**src/rtl/bus_pkg.sv**
```systemverilog
// Shared definitions for the datapath bus arbiter: source indices, arbiter
// states and a one-hot helper.
package bus_pkg;

  localparam int unsigned NUM_SRC = 4;
  localparam int unsigned SRC_W   = 2;

  localparam logic [SRC_W-1:0] SRC_ALU = 2'd0;
  localparam logic [SRC_W-1:0] SRC_MEM = 2'd1;
  localparam logic [SRC_W-1:0] SRC_REG = 2'd2;
  localparam logic [SRC_W-1:0] SRC_CTL = 2'd3;

  typedef enum logic [1:0] {
    StIdle,
    StGrant,
    StTurn
  } arb_state_e;

  function automatic logic [NUM_SRC-1:0] src_onehot(input logic [SRC_W-1:0] idx);
    logic [NUM_SRC-1:0] v;
    v      = '0;
    v[idx] = 1'b1;
    return v;
  endfunction

endpackage

```
**src/rtl/rr_pick.sv**
```systemverilog
// Combinational round-robin selector: searches from last+1 upward with wrap,
// optionally skipping one index (the current owner during preemption).
module rr_pick
  import bus_pkg::*;
(
  input  logic [NUM_SRC-1:0] req,
  input  logic [SRC_W-1:0]   last,
  input  logic               exclude_en,
  input  logic [SRC_W-1:0]   exclude_idx,
  output logic               found,
  output logic [SRC_W-1:0]   winner
);

  logic [NUM_SRC-1:0] cand;

  assign cand = exclude_en ? (req & ~src_onehot(exclude_idx)) : req;

  // k = NUM_SRC wraps back to last itself, giving it lowest priority.
  always_comb begin
    found  = 1'b0;
    winner = '0;
    for (int unsigned k = 1; k <= NUM_SRC; k++) begin
      if (!found && cand[last + SRC_W'(k)]) begin
        found  = 1'b1;
        winner = last + SRC_W'(k);
      end
    end
  end

endmodule

```
**src/rtl/bus_arbiter.sv**
```systemverilog
// Round-robin owner of the shared 16-bit datapath bus with registered one-hot
// drive enables. Define BUS_ARB_TURNAROUND_EN to insert one dead cycle per hand-off.
module bus_arbiter
  import bus_pkg::*;
#(
  parameter int unsigned MAX_HOLD = 8,
  parameter int unsigned HOLD_W   = 4
) (
  input  logic               clk,
  input  logic               rst,
  input  logic [NUM_SRC-1:0] req,
  output logic               alu_out_en,
  output logic               mem_out_en,
  output logic               reg_out_en,
  output logic               ctl_out_en,
  output logic [SRC_W-1:0]   bus_sel,
  output logic               busy,
  output logic               preempt
);

  // Last hold count before a forced hand-off; with MAX_HOLD = 0 it only marks saturation.
  localparam logic [HOLD_W-1:0] HoldLast = (MAX_HOLD == 0) ? {HOLD_W{1'b1}}
                                                           : HOLD_W'(MAX_HOLD - 1);

  arb_state_e         state_q, state_d;
  logic [SRC_W-1:0]   sel_q, sel_d;
  logic [SRC_W-1:0]   last_q, last_d;
  logic [HOLD_W-1:0]  hold_q, hold_d;
  logic [NUM_SRC-1:0] grant_q, grant_d;
  logic               busy_q, busy_d;
  logic               preempt_q, preempt_d;

  logic               pick_found;
  logic [SRC_W-1:0]   pick_winner;
  logic               owner_held;
  logic               others_pending;

  assign owner_held     = req[sel_q];
  assign others_pending = |(req & ~src_onehot(sel_q));

  rr_pick u_rr_pick (
    .req         (req),
    .last        (last_q),
    .exclude_en  (state_q == StGrant),
    .exclude_idx (sel_q),
    .found       (pick_found),
    .winner      (pick_winner)
  );

  always_comb begin
    state_d   = state_q;
    sel_d     = sel_q;
    last_d    = last_q;
    hold_d    = hold_q;
    preempt_d = 1'b0;

    unique case (state_q)
      StIdle: begin
        if (pick_found) begin
          state_d = StGrant;
          sel_d   = pick_winner;
          last_d  = pick_winner;
          hold_d  = '0;
        end
      end

      StGrant: begin
        if (!owner_held || ((MAX_HOLD != 0) && (hold_q == HoldLast) && others_pending)) begin
          preempt_d = owner_held;
          hold_d    = '0;
          if (pick_found) begin
`ifdef BUS_ARB_TURNAROUND_EN
            state_d = StTurn;
            sel_d   = '0;
`else
            state_d = StGrant;
            sel_d   = pick_winner;
            last_d  = pick_winner;
`endif
          end else begin
            state_d = StIdle;
            sel_d   = '0;
          end
        end else if (hold_q != HoldLast) begin
          hold_d = hold_q + 1'b1;
        end
      end

      StTurn: begin
        hold_d = '0;
        if (pick_found) begin
          state_d = StGrant;
          sel_d   = pick_winner;
          last_d  = pick_winner;
        end else begin
          state_d = StIdle;
          sel_d   = '0;
        end
      end

      default: begin
        state_d = StIdle;
        sel_d   = '0;
        hold_d  = '0;
      end
    endcase
  end

  // Enables are derived from the next state so they register in the same edge as it.
  always_comb begin
    busy_d  = (state_d == StGrant);
    grant_d = busy_d ? src_onehot(sel_d) : '0;
  end

  always_ff @(posedge clk or negedge rst) begin
    if (!rst) begin
      state_q   <= StIdle;
      sel_q     <= '0;
      last_q    <= SRC_CTL;
      hold_q    <= '0;
      grant_q   <= '0;
      busy_q    <= 1'b0;
      preempt_q <= 1'b0;
    end else begin
      state_q   <= state_d;
      sel_q     <= sel_d;
      last_q    <= last_d;
      hold_q    <= hold_d;
      grant_q   <= grant_d;
      busy_q    <= busy_d;
      preempt_q <= preempt_d;
    end
  end

  assign alu_out_en = grant_q[SRC_ALU];
  assign mem_out_en = grant_q[SRC_MEM];
  assign reg_out_en = grant_q[SRC_REG];
  assign ctl_out_en = grant_q[SRC_CTL];
  assign bus_sel    = sel_q;
  assign busy       = busy_q;
  assign preempt    = preempt_q;

endmodule

```
**config.mk**
```make
export PLATFORM = ihp-sg13g2
export DESIGN_NAME = bus_arbiter
export DESIGN_NICKNAME = d
export VERILOG_FILES = /design/src/rtl/bus_pkg.sv /design/src/rtl/rr_pick.sv /design/src/rtl/bus_arbiter.sv
export SDC_FILE = /design/constraint.sdc
export NUM_CORES = 1
export LEC_CHECK = 0
export ABC_CLOCK_PERIOD_IN_PS = 4200
export BUFFER_PORTS_ARGS = -buffer_cell sg13g2_buf_2
export CORE_MARGIN = 17
export CORE_UTILIZATION = 34
export DETAILED_ROUTE_END_ITERATION = 10
export PLACE_DENSITY_LB_ADDON = 0.2
export SYNTH_ARGS = -nofsm -noshare
export SYNTH_HDL_FRONTEND = slang
export SYNTH_HIERARCHICAL = 1
export SYNTH_SLANG_ARGS = --single-unit
```
**constraint.sdc**
```tcl
create_clock -name clk -period 4.2 [get_ports clk]
set_clock_uncertainty 0.05 [all_clocks]
set_input_delay 0.21 -clock clk [delete_from_list [all_inputs] [get_ports clk]]
set_output_delay 0.21 -clock clk [all_outputs]
set_load 0.03 [all_outputs]
```
After elaboration in Yosys (flattened, before gate mapping)

Cells that the tools add are included.

Add/subtract/negate cells: 4
Order comparisons: 8
Eq/ne operators: 8
Multiplexer cells: 41
Bitwise logic cells: 2
Reduce and logical (&&, ||, !) cells: 17

Operators by type and width:

| operator                                                                             | count |
|---|---|
| 2-bit two-way mux                                                                    | 11 |
| 4-bit two-way mux                                                                    | 5 |
| 2-bit by 3-bit < comparator with 1-bit output (second input constant)                | 6 |
| 1-bit two-way mux                                                                    | 14 |
| 2-bit one-hot mux with 3 select lines                                                | 2 |
| 1-bit binary-select mux with 2-bit select                                            | 5 |
| 4-bit one-hot mux with 2 select lines                                                | 1 |
| 1-bit logical AND                                                                    | 6 |
| 2-bit adder (second input constant)                                                  | 2 |
| 4-bit by 1-bit adder with 4-bit output (second input constant)                       | 1 |
| 4-bit AND                                                                            | 1 |
| 1-bit demux with 2-bit select                                                        | 2 |
| 2-bit by 1-bit == test with 1-bit output (second input constant)                     | 2 |
| 4-bit by 3-bit == test with 1-bit output (second input constant)                     | 1 |
| 2-bit by 1-bit greater-or-equal comparator with 1-bit output (second input constant) | 2 |
| 1-bit logical NOT                                                                    | 4 |
| 2-bit inequality test (second input constant)                                        | 2 |
| 4-bit by 3-bit inequality test with 1-bit output (second input constant)             | 1 |
| 4-bit NOT                                                                            | 1 |
| 2-bit one-hot mux with 2 select lines                                                | 1 |
| 2-bit AND reduction                                                                  | 2 |
| 4-bit OR reduction                                                                   | 1 |
| 3-bit inequality test (second input constant)                                        | 1 |
| 2-bit by 1-bit adder with 2-bit output (second input constant)                       | 1 |
| 5 further kinds                                                                      | 5 |

Bits in registers: 16
Bits of input ports: 6
Output and inout bits: 8
Logic and storage cells: 87

Logic depth before layout (Yosys ltp)

Gate-level depths: netlist of the first run.

Depth after elaboration: 27
Gate-level depth with buffers: 12
Mapped depth without buffers: 11

Modules after synthesis

The synthesis of the first run kept the hierarchy.

By module, submodules not included:

| module      | times used | cells an instance | area an instance (um^2) | seq. area each (um^2) |
|---|---|---|---|---|
| bus_arbiter | 1          | 80                | 1342.7                  | 685.8 |
| rr_pick     | 1          | 35                | 366.4                   | 0.0 |

Least setup slack after synthesis of the first run

No wires, ideal clock.

Kind: reg2reg
Start: reg sel_q[0], in the netlist bus_sel[0]
End: reg last_q[0]
Arrival time: 1.423 ns
Required time: 4.028 ns
Slack: 2.605 ns
Stages on the path, launching flop included: 10
Path through: dfrbpq_1 -> xor2_1 -> a22oi_1 -> nor2_1 -> nand3b_1 -> inv_1 -> nor3_1 -> and4_1 -> nor2_1 -> mux2_1

Longest elaborated chain between the ends: 22
Elaborated cells between the ends (all ways): 41
Those cells by class: order compare (2); eq/ne (1); mux (24); bitwise (2); reduce/logical (12)

Ends and longest elaborated chain:

| item                                                                                                                                                | line                                                    | RTL |
|---|---|---|
| from (decl)                                                                                                                                         | bus_arbiter.sv:26                                       | `logic [SRC_W-1:0] sel_q, sel_d;` |
| from (signal assigned)                                                                                                                              | bus_arbiter.sv:126                                      | `sel_q <= sel_d;` |
| 2-bit by 3-bit < comparator with 1-bit output (implied by the code) or 2-bit by 1-bit greater-or-equal comparator with 1-bit output (tied branches) | bus_pkg.sv:22                                           | `v[idx] = 1'b1;` |
| 1-bit logical AND (implied by the code)                                                                                                             | bus_pkg.sv:22                                           |  |
| 1-bit two-way mux (implied by the code)                                                                                                             | bus_pkg.sv:22                                           |  |
| 1-bit demux with 2-bit select *                                                                                                                     | bus_pkg.sv:22                                           |  |
| 4-bit NOT *                                                                                                                                         | rr_pick.sv:16                                           | `assign cand = exclude_en ? (req & ~src_onehot(exclude_idx)) : req;` |
| 4-bit AND *                                                                                                                                         | rr_pick.sv:16                                           |  |
| 4-bit two-way mux *                                                                                                                                 | rr_pick.sv:16                                           |  |
| 1-bit binary-select mux with 2-bit select                                                                                                           | rr_pick.sv:23                                           | `if (!found && cand[last + SRC_W'(k)]) begin` |
| [7 not listed]                                                                                                                                      | n/a                                                     |  |
| 1-bit two-way mux                                                                                                                                   | rr_pick.sv:23                                           |  |
| 1-bit logical NOT                                                                                                                                   | rr_pick.sv:23                                           |  |
| 1-bit logical AND                                                                                                                                   | rr_pick.sv:23                                           |  |
| 1-bit two-way mux *                                                                                                                                 | rr_pick.sv:23                                           |  |
| via pick_found                                                                                                                                      | bus_arbiter.sv:33                                       | `logic pick_found;` |
| 2-bit two-way mux *                                                                                                                                 | bus_arbiter.sv:59, bus_arbiter.sv:71, bus_arbiter.sv:91 |  |
| 2-bit two-way mux                                                                                                                                   | bus_arbiter.sv:68                                       | `if (!owner_held \|\| ((MAX_HOLD != 0) && (hold_q == HoldLast) && others_pending)) begin` |
| 2-bit one-hot mux with 2 select lines *                                                                                                             | bus_arbiter.sv:57                                       | `unique case (state_q)` |
| to (signal assigned)                                                                                                                                | bus_arbiter.sv:127                                      | `last_q <= last_d;` |
| to (decl)                                                                                                                                           | bus_arbiter.sv:27                                       | `logic [SRC_W-1:0] last_q, last_d;` |

The timed path passes the listed nets; every way through them passes the cells marked *. The select of a mux whose other input is x is not followed.
A chain may end at the register's enable or synchronous reset.

Worst setup path in the final report of the first run

Start: reg last_q[0]
End: reg last_q[1]

Longest elaborated chain between the ends: 16
Elaborated cells between the ends (all ways): 28
Those cells by class: add/sub (3); mux (19); reduce/logical (6)

Ends and longest elaborated chain:

| item                                      | line |
|---|---|
| 2-bit by 1-bit adder with 2-bit output    | rr_pick.sv:23 |
| 1-bit binary-select mux with 2-bit select | rr_pick.sv:23 |
| 1-bit two-way mux (implied by the code)   | rr_pick.sv:23 |
| 1-bit two-way mux                         | rr_pick.sv:23 |
| 1-bit logical NOT                         | rr_pick.sv:23 |
| 1-bit logical AND                         | rr_pick.sv:23 |
| 1-bit two-way mux                         | rr_pick.sv:23 |
| 1-bit logical NOT                         | rr_pick.sv:23 |
| 1-bit logical AND                         | rr_pick.sv:23 |
| 1-bit two-way mux                         | rr_pick.sv:23 |
| 1-bit logical NOT                         | rr_pick.sv:23 |
| 1-bit logical AND                         | rr_pick.sv:23 |
| 1-bit two-way mux *                       | rr_pick.sv:23 |
| via pick_found                            | bus_arbiter.sv:33 |
| 2-bit two-way mux *                       | bus_arbiter.sv:59, bus_arbiter.sv:71, bus_arbiter.sv:91 |
| 2-bit two-way mux                         | bus_arbiter.sv:68 |
| 2-bit one-hot mux with 2 select lines *   | bus_arbiter.sv:57 |

Marks and branches as above.

==> flow_summary.json, run 1 <==
{
  "status": "finished clean",
  "finalMaxSlewViolations": 0,
  "p_comb_frac": 0.524,
  "synth.most_common_cell": "nor2_1",
  "max_slew_margin": 0.894,
  "finalCritPeriodShare": 0.450,
  "register_area_um2": 686,
  "synth_ff_type": "dfrbpq_1",
  "ys_seq_area_frac": 0.401,
  "viasPerCell": 6.36,
  "synth_top_area_share": 0.401,
  "fp.dieW_um": 105,
  "hold_viol": 0,
  "nWellTaps": 0,
  "coreArea_um2": 4800,
  "yosysWarnings": 4,
  "drive_gt1_frac": 0.144,
  "wl_per_cell_um": 22.3,
  "synth_common_cells": "nor2_1 (16), dfrbpq_1 (14), inv_1 (11)",
  "final_nets": 140,
  "place.gp.congestion": 0.481,
  "drcViolationCount": 0,
  "post_cts_resized": 0,
  "synth_seq_cells": 14,
  "drt_iter0_markers": 39,
  "portBuffers": 13,
  "synthTopCellsByArea": "dfrbpq_1 (40%), mux2_1 (7.4%), nor2_1 (6.8%), a221oi_1 (5.1%), a21oi_1 (4.2%)",
  "synth_area_leader_cell": "dfrbpq_1",
  "synth_area_um2": 1710,
  "rows": 18,
  "cts-root-buf": "buf_4",
  "synth.distinct_cells": 30,
  "worstSetupEndpointType": "register",
  "multi_input_area_um2": 911,
  "stdcell_count": 132,
  "worstMarginPinSlew_ns": 0.266,
  "cp_max_fo": 8,
  "utilization": 0.386,
  "rsz0062_at_grt": "false",
  "wl_mm": 2.94,
  "htreeDepth": 1,
  "power.leakage_nw": 188,
  "ioPinCount": 14,
  "synth_nets": 121,
  "fin_crit_ns": 1.89,
  "grt_max_degree": 9,
  "cts_hold_buffers": 0,
  "syn_area_per_cell_um2": 14.9,
  "cellPowerDensity_nw_per_um2": 374,
  "areaGrowthSynthToFinish_pct": 8.49,
  "hp-class": "input pin to asynchronous set/reset pin",
  "cap_violations": 0,
  "antenna_found_initial": 0,
  "grt_pass1_vias": 884,
  "start_kind": "register",
  "cts_buffer_depth": 2,
  "p_switching_w": 0.000256,
  "fanout_violations": 0,
  "die_area_um2": 11000,
  "dp.cells": 129,
  "vias": 840,
  "grt_first_pass_wirelength_mm": 5.00,
  "clock.fmax_mhz": 530,
  "cts_tree": "done",
  "grt-ovfl-total": 0,
  "cp_data_arrival_time_ns": 1.90,
  "start_util": 0.356,
  "cts.sinks": 14,
  "ant_nets": 0,
  "p_sw_frac": 0.370,
  "syn-instance-count": 115,
  "firstDrtPassIters": 4,
  "p_clk_frac": 0.074,
  "clock_latency_ns": 0.17,
  "peakVddDrop_v": 0.00215,
  "path_class": "register to register",
  "clk_pin_slew_ns": 0.05,
  "p_int_w": 0.000437,
  "setup_viol": 0,
  "n_antenna_cell": 0,
  "crit_required_ns": 4.21,
  "tns_ns": 0,
  "cts_buffers": 3,
  "dpl.hpwl_mm": 2.41,
  "cts_setup_buffers": 0,
  "gr-usage-all-layers": 0.0405,
  "fill_cells": 325,
  "seqPwrFrac": 0.403,
  "die_y_um": 105
}
==> path summary, 6_finish.rpt <==
kind / end / cells after the start / slack [ns] / from
worst max-delay path: last_q[1] / 11 / 2.31 / last_q[0]
worst min-delay path: hold_q[3] / 1 / 0.16 / rst
worst max register to register: last_q[1] / 11 / 2.31 / last_q[0]
worst min register to register: hold_q[1] / 2 / 0.27 / hold_q[1]
max in group asynchronous: last_q[1] / 3 / 3.49 / rst
min in group clk: hold_q[1] / 2 / 0.27 / hold_q[1]
==> cells by family (layout without fill, tap and decap cells) <==
family | Yosys count | in the layout | synth area share
compound gates | 25 | 25 | 0.158
xor+xnor | 2 | 2 | 0.0170
buf+inv | 15 | 32 | 0.0658
flops | 14 | 14 | 0.401
mux | 8 | 8 | 0.0966
simple gates | 51 | 51 | 0.261
==> power groups by stage <==
stage	Combinational [W]	Sequential, W	Clock (W)
floorplan	0.000273	0.000302	0
global placement	0.000361	0.000282	0
detailed placement	0.000362	0.000282	0
CTS	0.000361	0.000280	0.0000527
global route	0.000406	0.000286	0.0000578
finish	0.000363	0.000279	0.0000511
==> through the flow <==
step | hold slack (ns) | worst slack, ns | cell area (µm²) | power, W
final | 0.163 | 2.31 | 1850 | 0.000693
after floorplan | 0.225 | 2.60 | 1710 | 0.000575
after CTS | 0.162 | 2.33 | 1850 | 0.000694
after detailed placement | 0.254 | 2.34 | 1810 | 0.000644
after global placement | 0.239 | 2.34 | 1810 | 0.000643
after global routing | 0.156 | 2.12 | 1850 | 0.000750
==> cells in the final DEF (no fill, tap or decap) <==
cell | Yosys | routed
and3_1 | 1 | 1
buf_1 | 1 | 4
a21o_1 | 2 | 2
a221oi_1 | 6 | 6
and2_1 | 4 | 4
xnor2_1 | 1 | 1
nand3b_1 | 3 | 3
xor2_1 | 1 | 1
inv_1 | 11 | 11
or2_2 | 1 | 1
nor2_1 | 16 | 16
nand2_1 | 10 | 10
and4_1 | 1 | 1
or2_1 | 1 | 1
o21ai_1 | 7 | 7
a21oi_1 | 8 | 8
buf_2 | 0 | 13
inv_2 | 1 | 1
nand2b_1 | 3 | 3
nor2_2 | 1 | 1
nand3_1 | 3 | 3
mux2_1 | 7 | 7
nor3_1 | 1 | 1
or4_1 | 1 | 1
nand4_1 | 1 | 1
dfrbpq_1 | 14 | 14
buf_4 | 1 | 3
a22oi_1 | 2 | 2
nor2b_1 | 4 | 4
mux4_1 | 1 | 1
==> area by class of cell <==
type                            instances  area share
Inverter                               12      0.0362
Sequential cell                        14       0.370
Multi-Input combinational cell         86       0.491
Timing Repair Buffer                   17      0.0793
Clock buffer                            3      0.0235
==> registers in the layout, indices dropped and copies added, names as in the netlist <==
register / cells
bus_sel: 2
grant_q: 4
preempt: 1
hold_q: 4
busy: 1
last_q: 2
==> routing by layer <==
| metal | vias to the layer above | global-route usage | wire [µm] |
|---|---|---|---|
| Metal2 | 380 | 0.0975 | 1490 |
| Metal1 | 446 | - | - |
| Metal5 | - | 0 | 0 |
| Metal4 | 0 | 0 | 24 |
| Metal3 | 14 | 0.0678 | 1420 |
==> critical path: stages (launching register included) <==
cell      delay, ns
dfrbpq_1       0.18
inv_1          0.08
buf_1          0.19
xnor2_1        0.18
a22oi_1        0.17
nor2_1         0.11
nand3b_1       0.21
inv_1          0.11
nor3_1         0.06
and4_1         0.12
nor2_1         0.13
mux2_1         0.19
Power figures use the tool's default switching activity.
==> run 2: changes to the inputs <==
Settings changed: ABC_AREA set to 1, ABC_CLOCK_PERIOD_IN_PS 4200 to 1600.
Clock period 4.2 ns to 1.6 ns, I/O delays scaled along.
==> run 2 against run 1 <==
Effect of this change:
- clock power rose to 2.6 times the previous value
- worst setup slack got worse by 2.1 ns
- via count fell by 0.12%
- largest cell class unchanged
==> flow_summary.json, run 2 <==
{
  "status": "finished clean",
  "die_y_um": 104,
  "cp_max_fo": 5,
  "viasPerCell": 5.67,
  "fp.dieW_um": 104,
  "synth_xor_area_frac": 0.0258,
  "gr-usage-all-layers": 0.0381,
  "drive_gt1_frac": 0.304,
  "coreArea_um2": 4770,
  "antenna_found_initial": 0,
  "start_kind": "register",
  "dpl.hpwl_mm": 2.31,
  "n_antenna_cell": 0,
  "firstDrtPassIters": 4,
  "top_regs": "grant_q: 4 flops, hold_q: 4 flops",
  "peakVddDrop_v": 0.00728,
  "areaGrowthSynthToFinish_pct": 11.7,
  "vias": 839,
  "hold_viol": 0,
  "synth_area_um2": 1690,
  "ioPinCount": 14,
  "crit_required_ns": 1.60,
  "synth_top_area_share": 0.406,
  "fin_crit_ns": 1.40,
  "die_area_um2": 10900,
  "nWellTaps": 0,
  "cts.sinks": 14,
  "setup_viol": 0,
  "ys_seq_area_frac": 0.406,
  "synth_comb_area_leader": "simple AND/OR/NAND/NOR gates",
  "tns_ns": 0,
  "clk_pin_slew_ns": 0.04,
  "fin_total_pwr_w": 0.00181,
  "grt_max_degree": 9,
  "synth_compound_area_frac": 0.0709,
  "synthTopCellsByArea": "dfrbpq_1 (41%), nand3_1 (15%), nand2_2 (9.7%), nand2_1 (6.9%), o21ai_1 (3.8%)",
  "drcViolationCount": 0,
  "dp.cells": 144,
  "power.leakage_nw": 185,
  "grt-ovfl-total": 0,
  "final_common_cell": "nand3_1",
  "final_area_um2": 1890,
  "hp-class": "input pin to asynchronous set/reset pin",
  "start_util": 0.354,
  "syn_area_per_cell_um2": 13.2,
  "wl_mm": 2.80,
  "final_nets": 156,
  "cts-root-buf": "buf_4",
  "synth.most_common_cell": "nand3_1",
  "synth-simple-area-share": 0.434,
  "max_slew_margin": 0.910,
  "finalCritPeriodShare": 0.876,
  "drt_iter0_markers": 46,
  "stdcell_count": 148,
  "muxShareOfSynthArea": 0,
  "finalMaxSlewViolations": 0,
  "cts_buffers": 3,
  "synth.distinct_cells": 18,
  "route.layer.metal2.wl_mm": 1.61,
  "layout_common_cells": "nand3_1 (27), nand2_1 (16), nand2_2 (15), buf_2 (13), dfrbpq_1 (11)",
  "rows": 18,
  "wl_metal4_um": 32,
  "worstSetupEndpointType": "register",
  "portBuffers": 13,
  "yosysWarnings": 4,
  "grt_first_pass_wirelength_mm": 4.70,
  "syn-instance-count": 128,
  "fanout_violations": 0,
  "ant_nets": 0,
  "htreeDepth": 1,
  "synth_area_leader_cell": "dfrbpq_1",
  "synth_seq_cells": 14,
  "cellPowerDensity_nw_per_um2": 959,
  "cts_tree": "done",
  "worst_slack_ns": 0.199,
  "place.gp.congestion": 0.445,
  "grt_pass1_vias": 826,
  "place_area_um2": 1830,
  "pre_cts_slack_ns": 0.161,
  "wl_per_cell_um": 18.9,
  "rsz0062_at_grt": "false",
  "cap_violations": 0,
  "clock_latency_ns": 0.17,
  "clock.fmax_mhz": 714,
  "synth_nets": 134,
  "worstMarginPinSlew_ns": 0.225,
  "metal3_length_mm": 1.16,
  "cp_data_arrival_time_ns": 1.40,
  "synth_ff_type": "dfrbpq_1",
  "synth_common_cells": "nand3_1 (27), nand2_1 (16), nand2_2 (15)",
  "cts_buffer_depth": 2,
  "path_class": "register to register"
}
-- run 2: cell types whose count changed in the layout (fill, tap and decap cells not counted), sizes merged, moves of 4 or more --
cell and delta:
inv +4, mux2 -7, nand3 +24, and2 -4
a221oi -6, nand2 +21, nor2 -5
-- run 2: critical path: stages, from the launching register on --
cell and delay [ns]:
dfrbpq_2 0.23, nand3_1 0.11, buf_1 0.09, nand3_1 0.08
nand2_2 0.09, nand2_2 0.05, nand2_2 0.08, nor2_1 0.08
nor2_1 0.05, nor2b_2 0.06, nand3_1 0.12, nand2_2 0.07
nand2_2 0.05, nor2_1 0.06
-- run 2: logic make-up (layout without fill, tap and decap cells) --
group,count (synthesis),after routing
AND/OR/NAND/NOR,81,81
buffers and inverters,17,37
flip-flops,14,14
AO/OA/AOI/OAI,13,13
XOR/XNOR,3,3
-- run 2: where the power goes --
group	switching (W)	internal, W
logic	0.000594	0.000363
clock network	0.0000646	0.0000691
registers	0.0000555	0.000662
total	0.000715	0.00109
-- run 2: final timing paths --
path | cells past startpoint | slack [ns] | endpoint | start
worst max-delay path | 13 | 0.20 | grant_q[1] | bus_sel[1]
min in group clk | 7 | 0.22 | preempt | req[1]
max in group asynchronous | 2 | 1.12 | hold_q[3] | rst
worst min register to register | 2 | 0.24 | last_q[1] | last_q[1]
worst max register to register | 13 | 0.20 | grant_q[1] | bus_sel[1]
worst min-delay path | 1 | 0.09 | last_q[1] | rst
-- run 2: per-stage QoR --
stage / hold slack, ns / util
detailed placement: 0.231 / 0.384
global placement: 0.234 / 0.384
floorplan: 0.127 / -
CTS: 0.0922 / 0.393
global route: 0.0908 / 0.396
finish: 0.0902 / 0.396
-- run 2: cell type report --
cell class	count	area, µm²
multi-input combinational	97	896
clock buffer	3	43.5
fill	325	2880
inverter	16	102
timing repair buffer	18	154
sequential	14	691
-- run 2: timing repair --
action                                 CTS  global route
hold buffers                             0             0
setup endpoints to repair                0             6
endpoints found under the hold margin    0             0
resized for setup                        0             4
setup buffers                            0             1
-- run 2: per-layer routing --
metal / vias to the layer above / GRT usage / part of all wire
Metal4: 0 / 0 / 0.011
Metal3: 10 / 0.0600 / 0.41
Metal1: 469 / - / -
Metal5: - / 0 / 0
Metal2: 360 / 0.0971 / 0.57
==> run 3: changes to the inputs <==
Settings changed: MAX_ROUTING_LAYER set to Metal4.
==> run 3 against run 2 <==
Effect of this change:
- critical path depth unchanged
- design area stayed put
- global-route usage grew 1.5 points
- worst setup slack lost 0.0070 ns
- sequential cell count stayed put
- combinational power barely moved
- total power grew 0.12%
- largest cell class unchanged
- largest power group unchanged
- highest routed layer unchanged
==> flow_summary.json, run 3 (synthesis results as in run 2) <==
{
  "cts_buffer_depth": 2,
  "crit_required_ns": 1.60,
  "drt_iter0_markers": 50,
  "dpl.hpwl_mm": 2.31,
  "die_area_um2": 10900,
  "status": "finished clean",
  "place.gp.congestion": 0.546,
  "max_stage_delay_ns": 0.23,
  "clk_pin_slew_ns": 0.04,
  "max_slew_margin": 0.910,
  "cap_violations": 0,
  "crit_buf_inv": 1,
  "drive_gt1_frac": 0.304,
  "portBuffers": 13,
  "crit_top_cell": "nand2_2",
  "tns_ns": 0,
  "fp.dieW_um": 104,
  "n_antenna_cell": 0,
  "start_kind": "register",
  "worstSetupEndpointType": "register",
  "viasPerCell": 5.71,
  "reg2reg_slack_ns": 0.19,
  "drcViolationCount": 0,
  "peakVddDrop_v": 0.00730,
  "final_area_um2": 1890,
  "clock.fmax_mhz": 710,
  "wl_per_cell_um": 18.9,
  "place_area_um2": 1830,
  "gr-usage-all-layers": 0.0529,
  "wl_mm": 2.80,
  "antenna_found_initial": 0,
  "top_regs": "grant_q: 4 flops, hold_q: 4 flops",
  "finalMaxSlewViolations": 0,
  "crit_chain": "nand3_1 -> buf_1 -> nand3_1 -> nand2_2 -> nand2_2 -> nand2_2 -> nor2_1 -> nor2_1 -> nor2b_2 -> nand3_1 -> nand2_2 -> nand2_2 -> nor2_1",
  "die_y_um": 104,
  "areaGrowthSynthToFinish_pct": 11.7,
  "finalCritPeriodShare": 0.880,
  "cp_data_arrival_time_ns": 1.41,
  "holdWs_ns": 0.0910,
  "grt_max_degree": 9,
  "cts.sinks": 14,
  "cts_buffers": 3,
  "fanout_violations": 0,
  "firstDrtPassIters": 4,
  "coreArea_um2": 4770,
  "start_util": 0.354,
  "final_common_cell": "nand3_1",
  "route.layer.metal2.wl_mm": 1.62,
  "grt_first_pass_wirelength_mm": 4.69,
  "cpMaxStageDelayCell": "dfrbpq_2",
  "grt-ovfl-total": 0,
  "cp_max_fo": 5,
  "htreeDepth": 1,
  "rsz0062_at_grt": "false",
  "cellPowerDensity_nw_per_um2": 960,
  "wl_metal4_um": 33,
  "hold_viol": 0,
  "cts-root-buf": "buf_4",
  "path_delay_family": "simple AND/OR/NAND/NOR gates",
  "path_class": "register to register",
  "vias": 845,
  "ant_nets": 0,
  "hp-class": "input pin to asynchronous set/reset pin",
  "rows": 18,
  "cts_tree": "done",
  "nWellTaps": 0,
  "layout_common_cells": "nand3_1 (27), nand2_1 (16), nand2_2 (15), buf_2 (13), dfrbpq_1 (11)",
  "fin_crit_ns": 1.41,
  "power.leakage_nw": 185,
  "r2r-start": "bus_sel[1]",
  "final_nets": 156,
  "grt_pass1_vias": 833,
  "rr_endpoint": "grant_q[1]",
  "worstMarginPinSlew_ns": 0.226,
  "setup_viol": 0,
  "reg2reg_depth": 13,
  "clock_latency_ns": 0.17,
  "ioPinCount": 14,
  "metal3_length_mm": 1.15
}
run 3: cell counts in the layout (fill, tap and decap cells not counted):
Identical to the previous run, type by type.
run 3: cell type report:
cell class	count	area, µm²
timing repair buffer	18	154
clock buffer	3	43.5
inverter	16	102
fill	325	2880
sequential	14	691
multi-input combinational	97	896
run 3: worst max path at each step:
stage	startpoint	to	slack, ns	depth (start not counted)
floorplan	bus_sel[1]	grant_q[2]	0.08	11
global placement	bus_sel[1]	grant_q[3]	0.18	12
detailed placement	bus_sel[1]	grant_q[1]	0.16	12
CTS	bus_sel[1]	grant_q[1]	0.12	12
global route	bus_sel[1]	grant_q[1]	0.009	12
finish	bus_sel[1]	grant_q[1]	0.19	13
run 3: repair_timing:
action                                  CTS  global route
endpoints found under the setup margin    0             7
resized for setup                         0             4
setup buffers                             0             1
hold buffers                              0             0
run 3: report_power, final:
part	switching, W	total, W	internal (W)
registers	0.0000552	0.000718	0.000662
clock network	0.0000643	0.000133	0.0000691
logic	0.000597	0.000960	0.000363
total	0.000717	0.00181	0.00109
run 3: per-stage QoR:
stage / total power, W / utilization / cells / worst slack, ns
2_1_floorplan: 0.00146 / - / 128 / 0.0841
3_3_place_gp: 0.00166 / 0.384 / 144 / 0.179
3_5_place_dp: 0.00167 / 0.384 / 144 / 0.161
4_1_cts: 0.00181 / 0.393 / 147 / 0.123
5_1_grt: 0.00197 / 0.396 / 148 / 0.00944
6_report: 0.00181 / 0.396 / 148 / 0.192
run 3: layer usage:
metal | part of all wire | track usage | up-vias
Metal3 | 0.41 | 0.0600 | 15
Metal4 | 0.012 | 0 | 0
Metal2 | 0.58 | 0.0962 | 361
Metal1 | - | - | 469
Metal5 | 0 | - | -
